**config.mk**
```make
export PLATFORM = asap7
export DESIGN_NAME = coin_acceptor_flat
export DESIGN_NICKNAME = d
export VERILOG_FILES = /design/src/rtl/coin_acceptor_if.sv /design/src/rtl/coin_acceptor.sv /design/src/flat_wrapper.sv
export SDC_FILE = /design/constraint.sdc
export NUM_CORES = 1
export LEC_CHECK = 0
export BUFFER_PORTS_ARGS = -buffer_cell BUFx2_ASAP7_75t_R
export CAP_MARGIN = 30
export CORE_MARGIN = 1
export CORE_UTILIZATION = 50
export CORNER = TC
export DETAILED_ROUTE_END_ITERATION = 8
export PLACE_DENSITY = 0.84
export SLEW_MARGIN = 20
export SYNTH_ARGS = -nofsm -noshare
export SYNTH_HDL_FRONTEND = slang
export SYNTH_SLANG_ARGS = --single-unit
```
**constraint.sdc**
```tcl
# times in ps, capacitances in fF
create_clock -name clock -period 255 [get_ports clock]
set_clock_uncertainty 5 [all_clocks]
set_input_delay 12.75 -clock clock [delete_from_list [all_inputs] [get_ports clock]]
set_output_delay 12.75 -clock clock [all_outputs]
set_load 1 [all_outputs]
```
**src/rtl/coin_acceptor_if.sv**
```systemverilog
// ============================================================================
//  coin_acceptor_if : coin slot / vending-side signal bundle for coin_acceptor
//  Revision 1.0
// ============================================================================
`default_nettype none

interface coin_acceptor_if #(
   parameter int AW = 2
);
   logic [1:0]  coin_in;
   logic        enable;
   logic        flush;
   logic [1:0]  deposit;
   logic [1:0]  reject;
   logic [AW:0] count;
   logic        full;
   logic        empty;
   logic        busy;

   modport master (
      output coin_in, enable, flush,
      input  deposit, reject, count, full, empty, busy
   );

   modport slave (
      input  coin_in, enable, flush,
      output deposit, reject, count, full, empty, busy
   );
endinterface

`default_nettype wire

```
**src/rtl/coin_acceptor.sv**
```systemverilog
// ============================================================================
//  coin_acceptor : coin FIFO between the slot and the vending controller,
//                  with bypass, overflow reject and return-lever flush
//  Revision 1.0
// ============================================================================
`default_nettype none

module coin_acceptor #(
   parameter int AW = 2
) (
   input  wire logic        clock,
   input  wire logic        reset,
   coin_acceptor_if.slave   bus
);
   localparam int           DEPTH      = 2**AW;
   localparam logic [AW:0]  FULL_COUNT = (AW+1)'(DEPTH);
   localparam logic [AW:0]  CNT_ONE    = (AW+1)'(1);
   localparam logic [AW-1:0] PTR_ONE   = AW'(1);
   localparam logic [1:0]   COIN_NONE  = 2'd0;

   localparam logic [0:0]   ST_RUN     = 1'b0;
   localparam logic [0:0]   ST_FLUSH   = 1'b1;

   logic [1:0]    r_mem [DEPTH];
   logic [AW-1:0] r_rd_ptr;
   logic [AW-1:0] r_wr_ptr;
   logic [AW:0]   r_count;
   logic [AW:0]   r_flcnt;
   logic [0:0]    r_state;
   logic [1:0]    r_deposit;
   logic [1:0]    r_reject;

   logic          w_have_coin;
   logic          w_full;
   logic          w_empty;
   logic [1:0]    w_head;
   logic          w_park_push;
   logic [1:0]    w_park_reject;

   logic          w_push;
   logic          w_pop;
   logic [1:0]    w_deposit_nxt;
   logic [1:0]    w_reject_nxt;
   logic [0:0]    w_state_nxt;
   logic [AW:0]   w_flcnt_nxt;
   logic [AW:0]   w_count_nxt;

   assign w_have_coin   = (bus.coin_in != COIN_NONE);
   assign w_full        = (r_count == FULL_COUNT);
   assign w_empty       = (r_count == '0);
   assign w_head        = r_mem[r_rd_ptr];

   // Behaviour when nothing leaves the queue: store the coin, or hand it back if no room.
   assign w_park_push   = w_have_coin && !w_full;
   assign w_park_reject = (w_have_coin && w_full) ? bus.coin_in : COIN_NONE;

   always_comb begin
      w_push        = 1'b0;
      w_pop         = 1'b0;
      w_deposit_nxt = COIN_NONE;
      w_reject_nxt  = COIN_NONE;
      w_state_nxt   = r_state;
      w_flcnt_nxt   = r_flcnt;

      case (r_state)
         ST_RUN: begin
            if (bus.flush) begin
               w_state_nxt  = ST_FLUSH;
               w_flcnt_nxt  = r_count;
               w_push       = w_park_push;
               w_reject_nxt = w_park_reject;
            end else if (bus.enable && !w_empty) begin
               // The pop frees a slot, so an arriving coin is taken even when full.
               w_pop         = 1'b1;
               w_deposit_nxt = w_head;
               w_push        = w_have_coin;
            end else if (bus.enable && w_have_coin) begin
               w_deposit_nxt = bus.coin_in;
            end else begin
               w_push       = w_park_push;
               w_reject_nxt = w_park_reject;
            end
         end

         ST_FLUSH: begin
            if (r_flcnt == '0) begin
               w_state_nxt  = ST_RUN;
               w_push       = w_park_push;
               w_reject_nxt = w_park_reject;
            end else begin
               w_pop        = 1'b1;
               w_reject_nxt = w_head;
               w_flcnt_nxt  = r_flcnt - CNT_ONE;
               w_push       = w_have_coin;
               if (r_flcnt == CNT_ONE) begin
                  w_state_nxt = ST_RUN;
               end
            end
         end

         default: begin
            w_state_nxt = ST_RUN;
         end
      endcase
   end

   always_comb begin
      w_count_nxt = r_count;
      case ({w_push, w_pop})
         2'b10:   w_count_nxt = r_count + CNT_ONE;
         2'b01:   w_count_nxt = r_count - CNT_ONE;
         default: w_count_nxt = r_count;
      endcase
   end

   always_ff @(posedge clock or posedge reset) begin
      if (reset) begin
         r_rd_ptr  <= '0;
         r_wr_ptr  <= '0;
         r_count   <= '0;
         r_flcnt   <= '0;
         r_state   <= ST_RUN;
         r_deposit <= COIN_NONE;
         r_reject  <= COIN_NONE;
      end else begin
         r_state   <= w_state_nxt;
         r_flcnt   <= w_flcnt_nxt;
         r_count   <= w_count_nxt;
         r_deposit <= w_deposit_nxt;
         r_reject  <= w_reject_nxt;
         if (w_pop) begin
            r_rd_ptr <= r_rd_ptr + PTR_ONE;
         end
         if (w_push) begin
            r_wr_ptr <= r_wr_ptr + PTR_ONE;
         end
      end
   end

   // Storage needs no reset: contents are only read behind a valid count.
   always_ff @(posedge clock) begin
      if (w_push) begin
         r_mem[r_wr_ptr] <= bus.coin_in;
      end
   end

   assign bus.deposit = r_deposit;
   assign bus.reject  = r_reject;
   assign bus.count   = r_count;
   assign bus.full    = w_full;
   assign bus.empty   = w_empty;
   assign bus.busy    = (r_state == ST_FLUSH);

endmodule

`default_nettype wire

```
**src/flat_wrapper.sv**
```systemverilog
// flat-port wrapper written by rule: the top's interface ports become plain ports
module coin_acceptor_flat 
#(
   parameter int AW = 2
)
  (clock, reset, bus_coin_in, bus_enable, bus_flush, bus_deposit, bus_reject, bus_count, bus_full, bus_empty, bus_busy);
  coin_acceptor_if #(.AW(AW)) bus_i ();
  input  wire logic clock;
  input  wire logic reset;
  input wire logic [$bits(bus_i.coin_in)-1:0] bus_coin_in;
  input wire logic [$bits(bus_i.enable)-1:0] bus_enable;
  input wire logic [$bits(bus_i.flush)-1:0] bus_flush;
  output wire logic [$bits(bus_i.deposit)-1:0] bus_deposit;
  output wire logic [$bits(bus_i.reject)-1:0] bus_reject;
  output wire logic [$bits(bus_i.count)-1:0] bus_count;
  output wire logic [$bits(bus_i.full)-1:0] bus_full;
  output wire logic [$bits(bus_i.empty)-1:0] bus_empty;
  output wire logic [$bits(bus_i.busy)-1:0] bus_busy;
  assign bus_i.coin_in = bus_coin_in;
  assign bus_i.enable = bus_enable;
  assign bus_i.flush = bus_flush;
  assign bus_deposit = bus_i.deposit;
  assign bus_reject = bus_i.reject;
  assign bus_count = bus_i.count;
  assign bus_full = bus_i.full;
  assign bus_empty = bus_i.empty;
  assign bus_busy = bus_i.busy;
  coin_acceptor #(.AW(AW)) u_core (.clock(clock), .reset(reset), .bus(bus_i));
endmodule
```
**asap7_excerpts/config.mk**
```make
# Some lines of asap7/config.mk
# A value set with ?= is a default, which the design's own settings replace.
export DONT_USE_CELLS          = *x1p*_ASAP7* *xp*_ASAP7*
export DONT_USE_CELLS          += SDF* ICG*
export PLACE_DENSITY ?= 0.60
export MIN_ROUTING_LAYER       ?= M2
export MIN_CLK_ROUTING_LAYER   ?= M4
export MAX_ROUTING_LAYER       ?= M7
```
**asap7_excerpts/tech.lef**
```lef
# Some lines of asap7/lef/asap7_tech_1x_201209.lef
LAYER M1
  TYPE ROUTING ;
  DIRECTION VERTICAL ;
  PITCH 0.036 ;
  WIDTH 0.018 ;
END M1
LAYER M2
  TYPE ROUTING ;
  DIRECTION HORIZONTAL ;
  WIDTH 0.018 ;
  PITCH 0.045 0.036 ;
END M2
LAYER M3
  TYPE ROUTING ;
  DIRECTION VERTICAL ;
  PITCH 0.036 ;
  WIDTH 0.018 ;
END M3
LAYER M4
  TYPE ROUTING ;
  DIRECTION HORIZONTAL ;
  PITCH 0.048 ;
  WIDTH 0.024 ;
END M4
LAYER M5
  TYPE ROUTING ;
  DIRECTION VERTICAL ;
  PITCH 0.048 ;
  WIDTH 0.024 ;
END M5
LAYER M6
  TYPE ROUTING ;
  DIRECTION HORIZONTAL ;
  PITCH 0.064 ;
  WIDTH 0.032 ;
END M6
LAYER M7
  TYPE ROUTING ;
  DIRECTION VERTICAL ;
  PITCH 0.064 ;
  WIDTH 0.032 ;
  TYPE ROUTING ;
  DIRECTION VERTICAL ;
END M7
# Some lines of asap7/lef/asap7sc7p5t_28_R_1x_220121a.lef
SITE asap7sc7p5t
  CLASS CORE ;
  SIZE 0.054 BY 0.270 ;
END asap7sc7p5t
```
**asap7_excerpts/setRC.tcl**
```tcl
# Some lines of asap7/setRC.tcl
# kohm/um and fF/um, for estimates until the routed wires are extracted.
set_layer_rc -layer M2 -resistance 4.62311E-02 -capacitance 1.84542E-01
set_layer_rc -layer M3 -resistance 3.63251E-02 -capacitance 1.53955E-01
set_layer_rc -layer M4 -resistance 2.03083E-02 -capacitance 1.89434E-01
set_layer_rc -layer M5 -resistance 1.93005E-02 -capacitance 1.71593E-01
set_layer_rc -layer M6 -resistance 1.18619E-02 -capacitance 1.76146E-01
set_layer_rc -layer M7 -resistance 1.25311E-02 -capacitance 1.47030E-01
set_wire_rc -signal -resistance 3.23151E-02 -capacitance 1.73323E-01
set_wire_rc -clock -resistance 5.13971E-02 -capacitance 1.44549E-01
```
**asap7_excerpts/cells.lib**
```liberty
/* Excerpt of the cell library that the flow read, with its values unchanged. Cells: for some kinds
   of gate, the type with the most instances after synthesis of the first run. It also covers part
   of the worst setup path after layout of the first run. Delay tables are given for some arcs of
   that path, cut to the rows and columns near its slews and loads. Where several tables fit an
   arc's edges, the slowest sets its delay; tables that set no delay on this path are left out.
   Further tables are examples, with their first few index points only. All files have the units and
   conditions of the first. Everything else is left out. */
/* asap7/lib/NLDM/asap7sc7p5t_AO_RVT_TT_nldm_211120.lib.gz */
library (asap7sc7p5t_AO_RVT_TT_nldm_211120) {
  delay_model : table_lookup;
  capacitive_load_unit (1,ff);
  leakage_power_unit : "1pW";
  time_unit : "1ps";
  voltage_unit : "1V";
  nom_temperature : 25;
  nom_voltage : 0.7;
  operating_conditions (PVT_0P7V_25C) {
    process : 1;
    temperature : 25;
    voltage : 0.7;
  }
  cell (AO21x1_ASAP7_75t_R) {
    area : 0.08748;
    leakage_power () {
      value : 121.333;
    }
    pin (Y) {
      direction : output;
      function : "(A1 * A2) + (B)";
      max_capacitance : 46.08;
    }
    pin (A1) {
      direction : input;
      capacitance : 0.556025;
    }
    pin (A2) {
      direction : input;
      capacitance : 0.57002;
    }
    pin (B) {
      direction : input;
      capacitance : 0.570737;
    }
  }
}
/* asap7/lib/NLDM/asap7sc7p5t_INVBUF_RVT_TT_nldm_220122.lib.gz */
library (asap7sc7p5t_INVBUF_RVT_TT_nldm_211120) {
  cell (INVx1_ASAP7_75t_R) {
    area : 0.04374;
    leakage_power () {
      value : 51.1588;
    }
    pin (Y) {
      direction : output;
      function : "!A";
      max_capacitance : 46.08;
    }
    pin (A) {
      direction : input;
      capacitance : 0.619928;
    }
  }
}
/* asap7/lib/NLDM/asap7sc7p5t_OA_RVT_TT_nldm_211120.lib.gz */
library (asap7sc7p5t_OA_RVT_TT_nldm_211120) {
  lu_table_template (delay_template_7x7_x1) {
    variable_1 : input_net_transition;
    variable_2 : total_output_net_capacitance;
  }
  cell (OA31x2_ASAP7_75t_R) {
    area : 0.2187;
    pin (Y) {
      direction : output;
      function : "(A1 * B1) + (A2 * B1) + (A3 * B1)";
      max_capacitance : 92.16;
      timing () {
        related_pin : "B1";
        timing_sense : positive_unate;
        timing_type : combinational;
        when : "(A1 * !A2 * !A3)";
        cell_fall (delay_template_7x7_x1) {
          index_1 ("40, 80");
          index_2 ("1.44, 2.88");
          values ( \
            "39.3241, 43.4521", \
            "51.4608, 55.9116" \
          );
        }
      }
    }
    pin (A1) {
      direction : input;
      capacitance : 0.881756;
    }
    pin (A2) {
      direction : input;
      capacitance : 0.886317;
    }
    pin (A3) {
      direction : input;
      capacitance : 1.06364;
    }
    pin (B1) {
      direction : input;
      capacitance : 0.5018;
    }
  }
}
/* asap7/lib/NLDM/asap7sc7p5t_SEQ_RVT_TT_nldm_220123.lib */
library (asap7sc7p5t_SEQ_RVT_TT_nldm_220123) {
  lu_table_template (delay_template_7x7) {
    variable_1 : input_net_transition;
    variable_2 : total_output_net_capacitance;
  }
  power_lut_template (passive_power_template_7x1) {
    variable_1 : input_transition_time;
  }
  cell (DFFASRHQNx1_ASAP7_75t_R) {
    area : 0.37908;
    leakage_power () {
      value : 288.555;
    }
    pin (QN) {
      direction : output;
      function : "IQN";
      max_capacitance : 46.08;
      timing () {
        related_pin : "CLK";
        timing_sense : non_unate;
        timing_type : rising_edge;
        cell_fall (delay_template_7x7) {
          index_1 ("10, 20, 40");
          index_2 ("1.44, 2.88, 5.76, 11.52");
          values ( \
            "59.8579, 68.9454, 82.3745, 103.994", \
            "63.2169, 72.3062, 85.7377, 107.359", \
            "68.8819, 77.9739, 91.4094, 113.046" \
          );
        }
      }
    }
    pin (CLK) {
      direction : input;
      capacitance : 0.462899;
      internal_power () {
        when : "(!D * !RESETN * !SETN * !QN)";
        rise_power (passive_power_template_7x1) {
          index_1 ("5, 10, 20");
          values ( \
            "0.267014, 0.264108, 0.259228" \
          );
        }
      }
    }
    pin (D) {
      direction : input;
      capacitance : 0.561679;
    }
    pin (RESETN) {
      direction : input;
      capacitance : 0.73979;
    }
    pin (SETN) {
      direction : input;
      capacitance : 1.07945;
    }
    ff (IQN,IQNN) {
      clear : "!SETN";
      clocked_on : "CLK";
      next_state : "!D";
      preset : "!RESETN";
    }
  }
}
/* asap7/lib/NLDM/asap7sc7p5t_SIMPLE_RVT_TT_nldm_211120.lib.gz */
library (asap7sc7p5t_SIMPLE_RVT_TT_nldm_211120) {
  lu_table_template (delay_template_7x7_x1) {
    variable_1 : input_net_transition;
    variable_2 : total_output_net_capacitance;
  }
  power_lut_template (power_template_7x7_x1) {
    variable_1 : input_transition_time;
    variable_2 : total_output_net_capacitance;
  }
  cell (AND3x1_ASAP7_75t_R) {
    area : 0.08748;
    leakage_power () {
      value : 100.76;
    }
    pin (Y) {
      direction : output;
      function : "(A * B * C)";
      max_capacitance : 46.08;
      timing () {
        related_pin : "C";
        timing_sense : positive_unate;
        timing_type : combinational;
        cell_fall (delay_template_7x7_x1) {
          index_1 ("10, 20, 40, 80");
          index_2 ("1.44, 2.88");
          values ( \
            "19.7513, 24.6789", \
            "23.1757, 28.1149", \
            "28.7748, 33.8401", \
            "36.483, 41.5734" \
          );
        }
      }
    }
    pin (A) {
      direction : input;
      capacitance : 0.589755;
    }
    pin (B) {
      direction : input;
      capacitance : 0.553015;
    }
    pin (C) {
      direction : input;
      capacitance : 0.55229;
    }
  }
  cell (NAND2x1_ASAP7_75t_R) {
    area : 0.08748;
    leakage_power () {
      value : 91.2355;
    }
    pin (Y) {
      direction : output;
      function : "(!A) + (!B)";
      max_capacitance : 46.08;
      internal_power () {
        related_pin : "B";
        rise_power (power_template_7x7_x1) {
          index_1 ("5, 10");
          index_2 ("0.72, 1.44");
          values ( \
            "0.193895, 0.201608", \
            "0.186267, 0.19231" \
          );
        }
      }
    }
    pin (A) {
      direction : input;
      capacitance : 0.990183;
    }
    pin (B) {
      direction : input;
      capacitance : 0.990331;
    }
  }
  cell (OR4x2_ASAP7_75t_R) {
    area : 0.11664;
    pin (Y) {
      direction : output;
      function : "(A) + (B) + (C) + (D)";
      max_capacitance : 92.16;
      timing () {
        related_pin : "C";
        timing_sense : positive_unate;
        timing_type : combinational;
        cell_fall (delay_template_7x7_x1) {
          index_1 ("5, 10, 20");
          index_2 ("2.88, 5.76, 11.52");
          values ( \
            "49.4494, 56.8779, 68.85", \
            "50.5605, 57.9563, 69.9492", \
            "52.5477, 59.9689, 71.9651" \
          );
        }
      }
    }
    pin (A) {
      direction : input;
      capacitance : 0.594252;
    }
    pin (B) {
      direction : input;
      capacitance : 0.551577;
    }
    pin (C) {
      direction : input;
      capacitance : 0.548324;
    }
    pin (D) {
      direction : input;
      capacitance : 0.565738;
    }
  }
  cell (XNOR2x2_ASAP7_75t_R) {
    area : 0.16038;
    pin (Y) {
      direction : output;
      function : "(A * B) + (!A * !B)";
      max_capacitance : 92.16;
      timing () {
        related_pin : "B";
        timing_sense : negative_unate;
        timing_type : combinational;
        when : "!A";
        cell_rise (delay_template_7x7_x1) {
          index_1 ("5, 10, 20");
          index_2 ("1.44, 2.88, 5.76");
          values ( \
            "28.2009, 31.5034, 37.5101", \
            "29.7374, 33.0178, 39.0257", \
            "32.7222, 36.0274, 42.0367" \
          );
        }
      }
    }
    pin (A) {
      direction : input;
      capacitance : 0.972655;
    }
    pin (B) {
      direction : input;
      capacitance : 0.940348;
    }
  }
}
```
* Cells and area after synthesis of the first run, for the excerpt's cell types
Cells by type:
- INVx1 | count 22, area of all instances 0.962 um^2
- DFFASRHQNx1 | count 15, area of all instances 5.686 um^2
- NAND2x1 | count 12, area of all instances 1.050 um^2
- AND3x1 | count 11, area of all instances 0.962 um^2
- AO21x1 | count 8, area of all instances 0.700 um^2
- XNOR2x2 | count 3, area of all instances 0.481 um^2
- OA31x2 | count 1, area of all instances 0.219 um^2
- OR4x2 | count 1, area of all instances 0.117 um^2
- types not in the excerpt (24) | count 66, area of all instances 8.515 um^2
- all cells | count 139, area of all instances 18.692 um^2

* Worst setup path after layout of the first run, arc by arc
Extracted parasitics: loads include the wires, and delays are computed at the effective capacitance, not at the whole load.
Launch: kind register -> register, clock arrival at the launching flip-flop 48.4 ps
Arc by arc:
- DFFASRHQNx1 | arc CLK to QN, edge in and out rise to fall, wire delay to the input 0.0 ps, input transition 38.1 ps, load capacitance 3.81 fF, cell delay 81.5 ps, arrival at the output 130.0 ps
- OA31x2 | arc B1 to Y, edge in and out fall to fall, wire delay to the input 0.5 ps, input transition 45.8 ps, load capacitance 1.47 fF, cell delay 41.1 ps, arrival at the output 171.6 ps
- OR4x2 | arc C to Y, edge in and out fall to fall, wire delay to the input 0.1 ps, input transition 14.0 ps, load capacitance 4.90 fF, cell delay 56.3 ps, arrival at the output 228.0 ps
- AND3x1 | arc C to Y, edge in and out fall to fall, wire delay to the input 0.3 ps, input transition 31.0 ps, load capacitance 2.16 fF, cell delay 28.7 ps, arrival at the output 257.0 ps
- XNOR2x2 | arc B to Y, edge in and out fall to rise, wire delay to the input 0.1 ps, input transition 18.9 ps, load capacitance 0.77 fF, cell delay 30.8 ps, arrival at the output 287.9 ps
At the end point: data arrival time 288.0 ps, data required time 287.2 ps, slack -0.8 ps

==> impl_results.md, run 1 <==
* Status: finished, violations left
* Failing checks: setup timing
* CP Max Fanout at 5
* Grt M4 use at under 10%
* Crit path launch type: register
* Unrepaired setup endpoints after global routing: yes
* Mapped Avg Cell Area at around 0.13 um2
* I/O pins at 16
* First-pass GRT wire length at between 500 and 600 um
* DRT Wirelength at 315 um
* Peak VDD IR at a little under 7 mV
* Layout Utilization at 63.7%
* Period utilisation layout at 100%
* Die X at slightly above 8 um
* Post-layout minimum cycle time at 256 ps
* Worst Tran Pin Value at 128 ps
* Worst Reg-to-Reg Cells at 4
* Slew margin rel. at 59.9%
* Most common flop cell mapped by yosys: DFFASRHQNx1
* Terminus of the critical flop-to-flop path: u_core.r_wr_ptr[1]$_DFFE_PP0P_
* Multi-input gate area at 8.88 um2
* Share of cells above drive strength 1 at between 30% and 40%
* Largest area contributor in the netlist: DFFASRHQNx1
* Via density at 6.03
* Number of cells produced by synthesis at 139
* Final Max Tran Viols at 0
* Hold Fails Final Rpt at 0
* Reg2reg start: u_core.bus.count[2]$_DFFE_PP0P_
* Largest stage delay, worst path at 82 ps
* Drt first-iter violations at 35
* Gr usage total at 6.20%
* Core Region at 35.9 um2
* Worst setup EP type: register
* CTS H-tree depth at 1
* Synth top area cells: DFFASRHQNx1, DFFHQNx1, NAND2x1
* Pwr Density at 29200 mW/mm2
* Routed Antenna Nets at 0
* GRT overflow at 0
* Final setup viols at 1
* Worst Hold Class: primary input to register
* Final setup margin at -0.785 ps
* Layout Area Growth over Synthesis at 22.5%
* # diodes at 0
* Leakage power at about 16 nW
* DRC at 0
* CTS tree: done
* Critical setup path kind: register to register
* Ys Warns at 1
* Gr busiest metal: M3
* Drt first pass iters at 2
* Post-DP HPWL at 248 um
* Cell row count at 22
* Sequential area share after synthesis at between 40% and 50%
* Worst R2R Setup Slack at -0.8 ps
* Vias in the first global route at 1260
* Synth Register Bits at 23
* WL per Instance at 1.38 um
* Pre-CTS setup slack at -3.02 ps
* Register cell area after layout at between 8 and 9 um2
* Worst Path Required at 287 ps
* CP Capture Point: u_core.r_wr_ptr[1]$_DFFE_PP0P_
* Max Freq at 3910 MHz
* Total number of vias at 1380
* Total of fill cells in the finished design at 181
* Crit path cell chain: OA31x2 -> OR4x2 -> AND3x1 -> XNOR2x2
* Clk Latency, worst-skew pair at 49 ps
* Fin nets at 192
* Grt M3 use at a little over an eighth
* Final non-filler cell total at 229
* Post-route setup TNS at -0.785 ps
* Largest net degree at the start of global routing at 16
* Dpl cells at 218
* Worst EP arrival at around 290 ps
* DIE HEIGHT at 8.11 um
* GR Layer Usage M2 at 12.7%
* Max stage delay cell, worst path: DFFASRHQNx1
* Critical path startpoint: u_core.bus.count[2]$_DFFE_PP0P_
* Final GP Congestion at a little over 0.5
* Die area at roughly 66 um2
* Initial Util at between 50% and 60%
* Cell area after synthesis at 18.7 um2
* Clock root buffer: BUFx2
* IO Port Bufs at 15
* Post-synth ARST share at 65.2%
* Fin area at ~23 um2
* Placement Cell Area at 22.0 um2
* Max Cap Viol at 0
* CTS buffer count at 3
* Clk slew on worst S/H paths at 38 ps
* Library cells used by synthesis at 32
* Synth top area share at ~30%
* Clk sinks at 23
* Longest Clk Path Bufs at 2
## cell type report
type	instances	share of cell area (%)
Timing Repair Buffer	34	11.7
Inverter	24	4.71
Tie cell	15	2.87
Multi-Input combinational cell	85	38.8
Sequential cell	23	35.0
Tap cell	44	5.61
Clock buffer	4	1.27
## state kept, by name, summed over array words and instances, names as in the netlist
signal and cells:
u_core.r_flcnt 3, u_core.bus.reject 2, u_core.r_wr_ptr 2, u_core.bus.count 3, u_core.r_mem 8, u_core.bus.deposit 2
u_core.r_rd_ptr 2, u_core.bus.busy 1
## how the worst min path moves through the flow
stage	end	cells after the start	slack [ps]	start
2_1_floorplan	u_core.bus.busy$_DFF_PP0_	1	17	reset
3_3_place_gp	u_core.bus.count[1]$_DFFE_PP0P_	2	41	reset
3_5_place_dp	u_core.bus.deposit[1]$_DFF_PP0_	2	41	reset
4_1_cts	u_core.r_flcnt[2]$_DFFE_PP0P_	3	2	bus_flush
5_1_grt	u_core.r_flcnt[2]$_DFFE_PP0P_	3	2	bus_flush
6_report	u_core.r_flcnt[2]$_DFFE_PP0P_	3	4	bus_flush
## what timing repair did
action                                  4_1_cts  5_1_grt
gates resized for setup                       0        0
pin swaps                                     1        0
endpoints found under the setup margin        3        3
setup buffers                                 1        0
hold buffers                                  5        0
gates cloned                                  1        0
hold endpoints to repair                     22        0
## cells by family (layout without fill, tap and decap cells)
group	after synthesis	after routing	share of synthesized area [%]
buf+inv	31	62	9.91
xor+xnor	5	5	4.37
flops	23	23	42.9
simple gates	45	46	22.4
compound gates	34	34	20.2
other cells	1	15	0.234
## metal layers
metal  wire (um)  vias to the layer above
M7             0                        -
M6             0                        0
M5            12                        0
M4            27                       15
M3           167                       81
M2           108                      744
M1             -                      540
## cell usage in the layout, fill, tap and decap left out, types with 5 or more instances in the layout
| master | synthesis | routed |
|---|---|---|
| NOR2x1 | 5 | 5 |
| AO21x1 | 8 | 8 |
| NAND2x1 | 12 | 12 |
| OA21x2 | 5 | 5 |
| BUFx3 | 0 | 14 |
| DFFASRHQNx1 | 15 | 15 |
| AND3x1 | 11 | 11 |
| OA211x2 | 5 | 5 |
| INVx1 | 22 | 22 |
| DFFHQNx1 | 8 | 8 |
| BUFx2 | 3 | 24 |
| TIEHIx1 | 1 | 15 |
## power by group
group          total [mW]  leakage, nW  internal, mW  switching (mW)
sequential          0.242         4.39         0.190          0.0521
combinational       0.379         11.1         0.213           0.166
clock              0.0473        0.273        0.0161          0.0313
total               0.669         15.7         0.419           0.249
## through the flow
| stage | total power [mW] | hold slack (ps) |
|---|---|---|
| 4_1_cts | 0.669 | 2.17 |
| 6_report | 0.669 | 3.90 |
| 3_5_place_dp | 0.617 | 41.2 |
| 3_3_place_gp | 0.609 | 40.8 |
| 2_1_floorplan | 0.545 | 17.2 |
| 5_1_grt | 0.693 | 2.24 |
## synthesized netlist by cell type, types with 2 or more instances
cell / n
NOR2x1: 5
OR2x2: 4
AO22x1: 2
BUFx6f: 3
OA21x2: 5
OAI21x1: 4
OR3x1: 3
XNOR2x2: 3
AND3x1: 11
AO21x1: 8
DFFASRHQNx1: 15
AO32x1: 2
AND4x2: 4
AO21x2: 3
NAND2x1: 12
AND2x2: 2
INVx2: 2
OA211x2: 5
INVx1: 22
BUFx2: 3
AOI21x1: 3
DFFHQNx1: 8
## worst max-delay path: cells and delay by family, from the launching register on
family           cells  cell delay (ps)
AO/OA/AOI/OAI        1               41
XOR/XNOR             1               31
flip-flops           1               82
AND/OR/NAND/NOR      2               85
Power figures use the tool's default switching activity.
==> inputs of run 2 (changes only) <==
Settings changed: TNS_END_PERCENT set to 30.
==> impl_results.md, run 2 (synthesis results as in run 1) <==
* Status: finished, violations left
* Failing checks: setup timing
* Clk slew on worst S/H paths at 38 ps
* Final GP Congestion at 0.509
* Max FFs per register at 8
* Routed Antenna Nets at 0
* Clk Latency, worst-skew pair at 49 ps
* Leakage power at 15.7 nW
* CTS H-tree depth at 1
* Max stage delay cell, worst path: DFFASRHQNx1
* IO Port Bufs at 15
* Worst Hold Class: primary input to register
* Die area at 65.8 um2
* Total number of vias at 1375
* Unrepaired setup endpoints after global routing: yes
* Core Region at 35.9 um2
* Initial Util at 52.0%
* Pre-CTS setup slack at -3.02 ps
* CP Max Fanout at 5
* Post-DP HPWL at 248 um
* DIE HEIGHT at 8.11 um
* Switching Share at 37.3%
* Hold Fails Final Rpt at 0
* Max Cap Viol at 0
* CTS buffer count at 3
* Post-layout minimum cycle time at 255 ps
* WL per Instance at 1.38 um
* Combinational Power Share at 56.7%
* Critical setup path kind: register to register
* Drt first pass iters at 2
* Period utilisation layout at 100%
* Layout Area Growth over Synthesis at 22.5%
* Most flops, register: u_core.r_mem
* Worst setup EP type: register
* Final setup margin at -0.274 ps
* # diodes at 0
* Via density at 6.00
* Clock Power Share at 7.1%
* Largest net degree at the start of global routing at 16
* Pwr Density at 29200 mW/mm2
* Sequential power share at 36.2%
* Total power at about 0.67 mW
* I/O pins at 16
* Clock root buffer: BUFx2
* DRC at 0
* Crit path cell chain: OA31x2 -> OR4x2 -> AND3x1 -> XNOR2x2
* GRT overflow at 0
* Cell row count at 22
* Longest Clk Path Bufs at 2
* Drt first-iter violations at 36
* Crit path launch type: register
* Largest stage delay, worst path at 82 ps
* Max Freq at 3920 MHz
* Gr usage total at a little over 6%
* Die X at 8.11 um
* CTS tree: done
* Layout Utilization at 63.7%
* First-pass GRT wire length at 532 um
* Slew margin rel. at roughly three fifths
* Final Max Tran Viols at 0
* Total of fill cells in the finished design at 181
* Final setup viols at 1
* Commonest cells after routing, fill and taps aside: BUFx2, INVx1, DFFASRHQNx1, TIEHIx1, BUFx3
* Clk sinks at 23
* Vias in the first global route at 1260
* Most common cell after layout, fill and taps aside: BUFx2
* Net Sw Power at around 0.25 mW
* Peak VDD IR at slightly below 7 mV
* Fin nets at 192
* Worst Path Required at about 290 ps
* Worst Tran Pin Value at 128 ps
* P_int at 0.419 mW
* Share of cells above drive strength 1 at 37.8%
* Worst EP arrival at 288 ps
* DRT Wirelength at 316 um
run 2: metal layers:
metal | GRT usage [%] | wire length [um]
M7 | 0 | 0
M3 | 13.1 | 167
M2 | 12.7 | 109
M5 | 2.82 | 12
M6 | 0 | 0
M4 | 1.62 | 26
run 2: critical path, delay by kind of cell, from the launching register on:
| kind | cells | cell delay [ps] |
|---|---|---|
| AND/OR/NAND/NOR | 2 | 85 |
| flip-flops | 1 | 82 |
| AO/OA/AOI/OAI | 1 | 41 |
| XOR/XNOR | 1 | 31 |
run 2: worst paths after layout:
path	from	to	slack, ps	depth (start not counted)
max	u_core.bus.count[2]$_DFFE_PP0P_	u_core.r_wr_ptr[1]$_DFFE_PP0P_	-0.3	4
min	bus_flush	u_core.r_flcnt[2]$_DFFE_PP0P_	4	3
max reg2reg	u_core.bus.count[2]$_DFFE_PP0P_	u_core.r_wr_ptr[1]$_DFFE_PP0P_	-0.3	4
min reg2reg	u_core.r_mem[3][0]$_DFFE_PP_	u_core.r_mem[3][0]$_DFFE_PP_	45	1
max in group asynchronous	reset	u_core.r_flcnt[0]$_DFFE_PP0P_	201	4
min in group asynchronous	reset	u_core.bus.deposit[0]$_DFF_PP0_	16	4
run 2: final cells by class:
type,instances,area (um2),share of cell area [%]
Clock buffer,4,0.292,1.27
Inverter,24,1.08,4.71
Multi-Input combinational cell,85,8.88,38.8
Sequential cell,23,8.02,35.0
Tap cell,44,1.28,5.61
Tie cell,15,0.656,2.87
Timing Repair Buffer,34,2.68,11.7
run 2: metrics by stage:
stage,std cells,hold WS (ps),TNS (ps),cell area (um2)
floorplan,153,17.2,0,19.3
global placement,218,40.8,-0.0703,22.0
detailed placement,218,41.2,-7.67,22.0
CTS,229,2.17,0,22.9
global route,229,2.24,-13.0,22.9
finish,229,3.78,-0.274,22.9
run 2: what timing repair did:
| action | CTS | global route |
|---|---|---|
| hold buffers | 5 | 0 |
| resized for setup | 0 | 0 |
| pin swaps | 1 | 0 |
| endpoints found under the hold margin | 22 | 0 |
| setup endpoints to repair | 3 | 3 |
| setup buffers | 1 | 0 |
| gates cloned | 1 | 0 |
run 2: power by group through the flow:
stage	Clock, mW	Sequential, mW	Combinational [mW]
after floorplan	0	0.233	0.312
after detailed placement	0	0.247	0.370
after global routing	0.0507	0.246	0.396
final	0.0473	0.242	0.379
after CTS	0.0484	0.242	0.379
after global placement	0	0.245	0.364
==> inputs of run 3 (changes only) <==
Settings changed: ABC_AREA set to 1.
==> impl_results.md, run 3 <==
* Status: finished, violations left
* Failing checks: hold timing, setup timing
* Synth top area share at 30.2%
* Multi-input gate area at 9.42 um2
* Number of cells produced by synthesis at 143
* Clk slew on worst S/H paths at 39 ps
* First-pass GRT wire length at 576 um
* Peak VDD IR at 8.68 mV
* Most flops, register: u_core.r_mem
* DIE HEIGHT at 8.14 um
* Total number of vias at 1410
* Longest Clk Path Bufs at 2
* Worst Hold Class: primary input to asynchronous set/reset pin
* Layout Utilization at 67.4%
* Drt first-iter violations at 33
* GRT overflow at 0
* CTS buffer count at 3
* Layout Area Growth over Synthesis at 29.8%
* Commonest cells after routing, fill and taps aside: INVx1, BUFx2, AO21x1, BUFx3
* Synth top area cells: DFFASRHQNx1, DFFHQNx1, AO21x1
* Mapped Avg Cell Area at 0.132 um2
* Post-DP HPWL at between 200 and 300 um
* Unrepaired setup endpoints after global routing: yes
* Leakage power at 17.1 nW
* Commonest cells post-synth: INVx1, AO21x1, DFFASRHQNx1, NAND2x1, OAI21x1
* Hold Fails Final Rpt at 3
* Most used standard cell by instance count after synthesis: INVx1
* DRC at 0
* Final setup viols at 3
* Final Max Tran Viols at 0
* DRT Wirelength at between 300 and 400 um
* Cell area after synthesis at 18.8 um2
* Critical setup path kind: register to register
* CP Max Fanout at 4
* Post-layout minimum cycle time at 257 ps
* Ys Warns at 1
* Hold WS at -0.225 ps
* Final setup margin at -1.89 ps
* Drt first pass iters at 2
* IO Port Bufs at 15
* DR WL M4 at 27 um
* Gr usage total at 6.66%
* Cell row count at 22
* Register cell area after layout at between 8 and 9 um2
* Routed Antenna Nets at 0
* Worst EP arrival at 290 ps
* Crit path launch type: register
* Via density at 5.78
* CTS tree: done
* Pre-CTS setup slack at -4.89 ps
* Vias in the first global route at 1397
* Initial Util at 51.9%
* Core Region at 36.2 um2
* Total of fill cells in the finished design at 175
* Library cells used by synthesis at 23
* M2 Wirelength at between 100 and 150 um
* Most common flop cell mapped by yosys: DFFASRHQNx1
* Sequential area share after synthesis at 42.6%
* CTS H-tree depth at 1
* M3 wire length at 183 um
* Die X at slightly above 8 um
* Max FFs per register at 8
* I/O pins at 16
* Synth Register Bits at 23
* Period utilisation layout at 101%
* Clk sinks at 23
* Share of cells above drive strength 1 at 35.5%
* Clock root buffer: BUFx2
* Final non-filler cell total at between 200 and 250
* Largest area contributor in the netlist: DFFASRHQNx1
* Final GP Congestion at 0.472
* Most common cell after layout, fill and taps aside: INVx1
* Fin nets at 207
* Dpl cells at 232
* # diodes at 0
* Worst Tran Pin Value at 131 ps
* Slew margin rel. at about 59%
* Die area at between 60 and 70 um2
* Pwr Density at 30700 mW/mm2
* Max Cap Viol at 0
* Worst setup EP type: register
* WL per Instance at 1.42 um
* Worst Path Required at 288 ps
* Max Freq at 3890 MHz
* Clk Latency, worst-skew pair at roughly 49 ps
* Post-synth ARST share at about two thirds
* Largest net degree at the start of global routing at 16
-- run 3: kinds of logic after synthesis --
family / after synthesis / share of synthesized area, %
buffers and inverters: 30 / 7.98
XOR/XNOR: 5 / 4.26
AO/OA/AOI/OAI: 48 / 26.0
AND/OR/NAND/NOR: 36 / 18.9
other: 1 / 0.232
flip-flops: 23 / 42.6
-- run 3: path summary, 6_finish.rpt --
check | from | end | slack [ps] | cells past startpoint
setup / recovery | u_core.bus.busy$_DFF_PP0_ | u_core.bus.count[1]$_DFFE_PP0P_ | -2 | 8
hold reg to reg | u_core.r_mem[2][0]$_DFFE_PP_ | u_core.r_mem[2][0]$_DFFE_PP_ | 57 | 2
min in group clock | bus_coin_in[0] | u_core.bus.reject[0]$_DFF_PP0_ | 11 | 3
setup reg to reg | u_core.bus.busy$_DFF_PP0_ | u_core.bus.count[1]$_DFFE_PP0P_ | -2 | 8
max in group asynchronous | reset | u_core.bus.busy$_DFF_PP0_ | 217 | 3
hold / removal | reset | u_core.bus.deposit[0]$_DFF_PP0_ | -0.2 | 3
-- run 3: stage by stage --
stage | power (mW) | TNS (ps) | area (um2)
5_1_grt | 0.777 | -37.9 | 24.4
3_3_place_gp | 0.662 | -0.232 | 23.2
3_5_place_dp | 0.673 | -14.9 | 23.2
2_1_floorplan | 0.561 | -213 | 19.4
6_report | 0.751 | -5.15 | 24.4
4_1_cts | 0.746 | -2.54 | 24.3
-- run 3: where the power goes --
part	internal [mW]	leakage, nW	total, mW	switching [mW]
Sequential	0.192	4.47	0.233	0.0402
Combinational	0.235	12.1	0.457	0.222
Clock	0.0286	0.512	0.0613	0.0327
Total	0.456	17.1	0.751	0.295
-- run 3: cell type report --
cell class / instances / area share, %
clock buffer: 4 / 1.73
inverter: 28 / 5.37
multi-input combinational: 90 / 38.5
sequential: 23 / 32.8
tap: 44 / 5.25
tie: 15 / 2.68
timing repair buffer: 40 / 13.6
-- run 3: critical path, cell delays in order, from the launching register on --
cell         delay (ps)
DFFASRHQNx1          72
BUFx3                26
INVx2                 9
OAI21x1              16
INVx1                18
OAI21x1              21
BUFx3                27
XOR2x2               31
OA21x2               20
-- run 3: what timing repair did --
item / in CTS / in global routing
setup endpoints to repair: 13 / 6
hold buffers: 5 / 0
endpoints found under the hold margin: 26 / 0
gates resized for setup: 4 / 1
setup buffers: 1 / 1
pin swaps: 3 / 4
cloned: 1 / 0
-- run 3: layer usage --
layer / vias up / global-route usage [%] / share of wire, %
M1: 557 / - / -
M2: 760 / 14.0 / 36
M3: 81 / 14.6 / 53
M4: 12 / 1.31 / 7.8
M5: 0 / 2.29 / 2.9
M6: 0 / 0 / 0
M7: - / 0 / 0
